--- config.mk ---
export PLATFORM = ihp-sg13g2
export DESIGN_NAME = lane_ir_reg_flat
export DESIGN_NICKNAME = d
export VERILOG_FILES = /design/src/rtl/lane_ir_reg_pkg.sv /design/src/rtl/lane_ir_reg_if.sv /design/src/rtl/lane_ir_ptr.sv /design/src/rtl/lane_ir_reg.sv /design/src/flat_wrapper.sv
export SDC_FILE = /design/constraint.sdc
export NUM_CORES = 1
export LEC_CHECK = 0
export ABC_AREA = 1
export BUFFER_PORTS_ARGS = -buffer_cell sg13g2_buf_2
export CAP_MARGIN = 25
export CORE_MARGIN = 20
export CORE_UTILIZATION = 30
export DETAILED_ROUTE_END_ITERATION = 7
export MAX_ROUTING_LAYER = Metal4
export PLACE_DENSITY = 0.55
export SETUP_SLACK_MARGIN = 0.1
export SYNTH_ARGS = -nofsm -noshare
export SYNTH_HDL_FRONTEND = slang
export SYNTH_SLANG_ARGS = --single-unit
--- constraint.sdc ---
create_clock -name clk -period 4 [get_ports clk]
set_input_delay 0.8 -clock clk [delete_from_list [all_inputs] [get_ports clk]]
set_output_delay 0.8 -clock clk [all_outputs]
set_load 0.02 [all_outputs]
--- src/rtl/lane_ir_reg_pkg.sv ---
// Shared encodings for the lane-assembled instruction register: fun_sel codes and fill states
// (the fill states are also decoded by the control unit).
package lane_ir_reg_pkg;

    typedef enum logic [1:0] {
        FS_CLEAR = 2'b00,
        FS_LOAD  = 2'b01,
        FS_DEC   = 2'b10,
        FS_INC   = 2'b11
    } fun_sel_e;

    typedef enum logic [1:0] {
        EMPTY   = 2'b00,
        PARTIAL = 2'b01,
        FULL    = 2'b10
    } fill_e;

    function automatic int ptr_width(input int lanes);
        return (lanes > 1) ? $clog2(lanes) : 1;
    endfunction

endpackage

--- src/rtl/lane_ir_reg_if.sv ---
// Bus bundle between the memory-side driver (master) and lane_ir_reg (slave).
interface lane_ir_reg_if #(
    parameter int LANE_W = 8,
    parameter int LANES  = 2
);
    import lane_ir_reg_pkg::*;

    localparam int PTR_W = ptr_width(LANES);
    localparam int WIDTH = LANES * LANE_W;

    logic              en;
    logic [1:0]        fun_sel;
    logic              auto_lane;
    logic [PTR_W-1:0]  lane_sel;
    logic [LANE_W-1:0] data_in;
    logic [WIDTH-1:0]  data_out;
    logic [PTR_W-1:0]  lane_ptr;
    logic              full;
    logic              wrap;

    modport master (
        output en, fun_sel, auto_lane, lane_sel, data_in,
        input  data_out, lane_ptr, full, wrap
    );

    modport slave (
        input  en, fun_sel, auto_lane, lane_sel, data_in,
        output data_out, lane_ptr, full, wrap
    );

endinterface

--- src/rtl/lane_ir_ptr.sv ---
// Modulo-LANES auto-load pointer plus written-lane mask and fill-state tracking.
//
//   state   | meaning
//   EMPTY   | no lane written since last clear/reset
//   PARTIAL | at least one, but not every, lane written
//   FULL    | every lane written; full=1
module lane_ir_ptr
    import lane_ir_reg_pkg::*;
#(
    parameter  int LANES = 2,
    localparam int PTR_W = ptr_width(LANES)
) (
    input  logic             clk,
    input  logic             rst,
    input  logic             clr,
    input  logic             adv,
    input  logic             wr,
    input  logic [PTR_W-1:0] wr_idx,
    output logic [PTR_W-1:0] ptr,
    output logic             full
);

    logic [PTR_W-1:0] ptr_q, ptr_d;
    logic [LANES-1:0] mask_q, mask_d;
    fill_e            state_q, state_d;
    logic             wr_ok;

    // Explicit indices beyond the last lane (non-power-of-2 LANES) are dropped.
    assign wr_ok = wr && (int'(wr_idx) < LANES);

    always_ff @(posedge clk) begin
        if (rst) begin
            ptr_q   <= '0;
            mask_q  <= '0;
            state_q <= EMPTY;
        end else begin
            ptr_q   <= ptr_d;
            mask_q  <= mask_d;
            state_q <= state_d;
        end
    end

    always_comb begin
        ptr_d   = ptr_q;
        mask_d  = mask_q;
        state_d = state_q;
        if (clr) begin
            ptr_d   = '0;
            mask_d  = '0;
            state_d = EMPTY;
        end else begin
            if (wr_ok) begin
                mask_d[wr_idx] = 1'b1;
            end
            if (adv) begin
                ptr_d = (int'(ptr_q) == LANES - 1) ? '0 : ptr_q + PTR_W'(1);
            end
            case (state_q)
                EMPTY:   if (wr_ok) state_d = (&mask_d) ? FULL : PARTIAL;
                PARTIAL: if (wr_ok && (&mask_d)) state_d = FULL;
                FULL:    state_d = FULL;
                default: state_d = EMPTY;
            endcase
        end
    end

    assign ptr  = ptr_q;
    assign full = (state_q == FULL);

endmodule

--- src/rtl/lane_ir_reg.sv ---
// Instruction register assembled one LANE_W lane per cycle, with clear and whole-word inc/dec.
// Build option: define LANE_IR_SATURATE_EN to make inc/dec saturate instead of wrapping.
module lane_ir_reg
    import lane_ir_reg_pkg::*;
#(
    parameter int LANE_W = 8,
    parameter int LANES  = 2
) (
    input  logic          clk,
    input  logic          rst,
    lane_ir_reg_if.slave  bus
);

    localparam int PTR_W = ptr_width(LANES);
    localparam int WIDTH = LANES * LANE_W;

    fun_sel_e         fs;
    logic [PTR_W-1:0] ptr;
    logic [PTR_W-1:0] tgt;
    logic             full;
    logic [WIDTH-1:0] data_q, data_d;
    logic             wrap_q, wrap_d;
    logic             clr_op, load_op;

    assign fs      = fun_sel_e'(bus.fun_sel);
    assign tgt     = bus.auto_lane ? ptr : bus.lane_sel;
    assign clr_op  = bus.en && (fs == FS_CLEAR);
    assign load_op = bus.en && (fs == FS_LOAD);

    lane_ir_ptr #(
        .LANES (LANES)
    ) u_ptr (
        .clk    (clk),
        .rst    (rst),
        .clr    (clr_op),
        .adv    (load_op && bus.auto_lane),
        .wr     (load_op),
        .wr_idx (tgt),
        .ptr    (ptr),
        .full   (full)
    );

    always_ff @(posedge clk) begin
        if (rst) begin
            data_q <= '0;
            wrap_q <= 1'b0;
        end else begin
            data_q <= data_d;
            wrap_q <= wrap_d;
        end
    end

    always_comb begin
        data_d = data_q;
        wrap_d = 1'b0;
        if (bus.en) begin
            case (fs)
                FS_CLEAR: data_d = '0;
                FS_LOAD: begin
                    // An out-of-range tgt matches no lane, so nothing is written.
                    for (int l = 0; l < LANES; l++) begin
                        if (l == int'(tgt)) data_d[l*LANE_W +: LANE_W] = bus.data_in;
                    end
                end
                FS_DEC: begin
                    wrap_d = (data_q == '0);
`ifdef LANE_IR_SATURATE_EN
                    data_d = wrap_d ? data_q : data_q - WIDTH'(1);
`else
                    data_d = data_q - WIDTH'(1);
`endif
                end
                FS_INC: begin
                    wrap_d = (data_q == '1);
`ifdef LANE_IR_SATURATE_EN
                    data_d = wrap_d ? data_q : data_q + WIDTH'(1);
`else
                    data_d = data_q + WIDTH'(1);
`endif
                end
                default: data_d = data_q;
            endcase
        end
    end

    assign bus.data_out = data_q;
    assign bus.lane_ptr = ptr;
    assign bus.full     = full;
    assign bus.wrap     = wrap_q;

endmodule

--- src/flat_wrapper.sv ---
// flat-port wrapper written by rule: the top's interface ports become plain ports
module lane_ir_reg_flat import lane_ir_reg_pkg::*;
#(
    parameter int LANE_W = 8,
    parameter int LANES  = 2
)
  (clk, rst, bus_en, bus_fun_sel, bus_auto_lane, bus_lane_sel, bus_data_in, bus_data_out, bus_lane_ptr, bus_full, bus_wrap);
  lane_ir_reg_if #(.LANE_W(LANE_W), .LANES(LANES)) bus_i ();
  input  logic clk;
  input  logic rst;
  input wire logic [$bits(bus_i.en)-1:0] bus_en;
  input wire logic [$bits(bus_i.fun_sel)-1:0] bus_fun_sel;
  input wire logic [$bits(bus_i.auto_lane)-1:0] bus_auto_lane;
  input wire logic [$bits(bus_i.lane_sel)-1:0] bus_lane_sel;
  input wire logic [$bits(bus_i.data_in)-1:0] bus_data_in;
  output wire logic [$bits(bus_i.data_out)-1:0] bus_data_out;
  output wire logic [$bits(bus_i.lane_ptr)-1:0] bus_lane_ptr;
  output wire logic [$bits(bus_i.full)-1:0] bus_full;
  output wire logic [$bits(bus_i.wrap)-1:0] bus_wrap;
  assign bus_i.en = bus_en;
  assign bus_i.fun_sel = bus_fun_sel;
  assign bus_i.auto_lane = bus_auto_lane;
  assign bus_i.lane_sel = bus_lane_sel;
  assign bus_i.data_in = bus_data_in;
  assign bus_data_out = bus_i.data_out;
  assign bus_lane_ptr = bus_i.lane_ptr;
  assign bus_full = bus_i.full;
  assign bus_wrap = bus_i.wrap;
  lane_ir_reg #(.LANE_W(LANE_W), .LANES(LANES)) u_core (.clk(clk), .rst(rst), .bus(bus_i));
endmodule
==> run_results.csv <==
group,metric,value,unit
critical_path,worstPathMaxFanout,8,
route,post_drt_wl_per_cell,22.9,µm
sta,fin_crit_sh,0.588,
route,wl,7660,µm
clock_network,cts_resized,0,
layout,regArea,1080,µm²
grt,grt_max_degree,9,
clock_network,clock_path_buffers,2,
route,drtIter0Drc,152,
flow_run,maxCapViolations,0,
hold_path,hp-class,"register to register",
route,drt-metal2-wl,4090,µm
clock_network,cts_setup_buffers,0,
synth,synth_seq_area_share,0.337,
critical_path,slowest_stage,"buf_1",
critical_path,cp.required,4.07,ns
sta,setup_violations,0,
die,ios,34,
synth,syn_area,3200,µm²
pwr,vdd_drop_max,1.34,mV
sta,period_needed,2.35,ns
sta,hold_violations,0,
grt,grt_antenna_before_repair,0,
clock_network,numCtsBuffers,5,
sta,slew_viol_final,0,
hold_path,hp-start,"u_core.u_ptr.mask_q[1]",
synth,netlist_instances,268,
route,dr_wl_metal4,247,µm
synth,synth_area_per_cell,11.9,µm²
grt,grtUsageTotal,0.0733,
critical_path,path_class,"primary input to register",
grt,grt_pass1_vias,1947,
critical_path,crit_family,"buffers and inverters",
critical_path,cp.arrival,2.42,ns
critical_path,r2r_setup_slack,2.48,ns
critical_path,startpoint_type,"primary input",
critical_path,r2r_start,"u_core.bus.data_out[3]",
sta,drv_fanout,0,
critical_path,path_cells,"buf_2 -> nand2_2 -> buf_1 -> buf_1 -> buf_1 -> xnor2_1 -> inv_1 -> nand2_1 -> nor2_1 -> nand2_1 -> nand2_2 -> nand3_1 -> nand3_1 -> nand3_1 -> a21oi_1",
route,ant_nets,0,
layout,area_delta_synth_final,17.1,%
clock_network,worstSkewPairLatency,0.20,ns
die,die-area,20500,µm²
route,top_layer,"Metal4",
layout,fin_nets,349,
critical_path,end_kind,"register",
sta,slew_headroom,0.902,
clock_network,h-tree-depth,2,
grt,grt_pass1_wl,12000,µm
clock_network,root_buffer,"buf_4",
route,drtPass1Iterations,4,
synth,synth_seq_cells,22,
layout,drive_above_1_share,0.126,
synth,yosysWarnings,1,
die,die_y,143,µm
pwr,leakage,0.402,µW
sta,tightestPinTransition,0.245,ns
layout,fillCellCount,705,
placement,portBuffers,33,
grt,gr-total-overflow,0,
layout,n_antenna_cell,0,
synth,ys_types,26,
die,taps,0,
placement,dp_hpwl,6360,µm
die,start_util,0.317,
sta,finalSetupTns,0,ns
clock_network,cts_tree,"built",
die,rows,26,
critical_path,cp-startpoint,"bus_fun_sel[1]",
die,die_x,143,µm
route,wl_metal3,3310,µm
route,viasPerCell,5.79,
sta,clock-skew-final,0.00709,ns
route,drc_errors,0,
clock_network,cts.sinks,22,
sta,rsz0062_at_grt,"no",
clock_network,clk_pin_slew,0.05,ns
pwr,power.total,580,µW
pwr,power_density,155,nW/µm²
route,vias,1933,
placement,place_congestion,0.629,
sta,whs,0.302,ns
critical_path,slowest_delay,0.25,ns
layout,multi_input_area,1830,µm²
sta,max_freq,425,MHz
critical_path,critPathBufInv,5,
outcome,status,"finished, final reports clean",
clock_network,cts_hold_buf,0,
die,coreArea,10100,µm²
## worst min-delay path: cells and delay by family, from the launching register on
kind               cells  cell delay (ns)
DFF                    1             0.17
and+or+nand+nor        1             0.04
AOI/OAI and AO/OA      1             0.06
## state kept, by name, summed over array words and instances (netlist names)
name,count
u_core.bus.data_out,16
u_core.u_ptr.mask_q,2
u_core.u_ptr.state_q,2
u_core.bus.wrap,1
u_core.u_ptr.ptr,1
## stage by stage
step           cells  setup slack [ns]   util  cell area, µm²
2_1_floorplan    289              2.09      -            3350
3_3_place_gp     327              1.48  0.363            3660
3_5_place_dp     327              1.46  0.363            3660
4_1_cts          334              1.66  0.371            3750
5_1_grt          334              1.48  0.371            3750
6_report         334              1.65  0.371            3750
## final timing paths
check	to	depth (start not counted)
min	u_core.u_ptr.mask_q[1]	2
min reg2reg	u_core.u_ptr.mask_q[1]	2
max reg2reg	u_core.bus.data_out[13]	10
max	u_core.bus.data_out[15]	15
## placed cells by master (no fill, tap or decap), drive strengths merged
cell / count
a21oi: 30
a221oi: 7
a22oi: 1
and2: 1
buf: 49
dfrbpq: 22
inv: 41
nand2: 40
nand2b: 1
nand3: 16
nand3b: 1
nand4: 6
nor2: 33
nor2b: 9
nor3: 6
nor4: 4
o21ai: 31
tiehi: 22
xnor2: 12
xor2: 2
## metal layers
metal	vias up	track usage
Metal5	-	-
Metal2	874	0.134
Metal3	38	0.0830
Metal1	1021	-
Metal4	0	0
## cell usage after synthesis (all sizes together)
library cell  count  area share
a21oi            30       0.085
dfrbpq           22        0.34
xor2              2      0.0091
a221oi            7       0.032
tiehi             1      0.0023
buf               6       0.022
xnor2            12       0.054
inv              39       0.069
a22oi             1      0.0034
nand2b            1      0.0028
and2              1      0.0028
nor4              4       0.014
nor2b             9       0.026
nand3b            1      0.0040
nand2            40       0.093
o21ai            31       0.088
nand4             6       0.020
nand3            16       0.045
nor2             33       0.075
nor3              6       0.017
## cells by family (layout without fill, tap and decap cells)
family	Yosys count	in the layout	synth area share
buffers and inverters	45	90	0.0901
xor gates and xnor gates	14	14	0.0635
DFF	22	22	0.337
AOI/OAI and AO/OA	69	69	0.208
other	1	22	0.00227
and+or+nand+nor	117	117	0.299
## final cells by class
cell class,count,area share
Timing Repair Buffer,44,0.101
Clock inverter,2,0.00291
Sequential cell,22,0.288
Multi-Input combinational cell,200,0.488
Inverter,39,0.0586
Tie cell,22,0.0426
Clock buffer,5,0.0194
## where the power goes
part / switching [µW] / internal [µW]
logic: 97.8 / 52.6
clock network: 55.1 / 47.7
registers: 11.5 / 315
(Power assumes the default switching activity.)
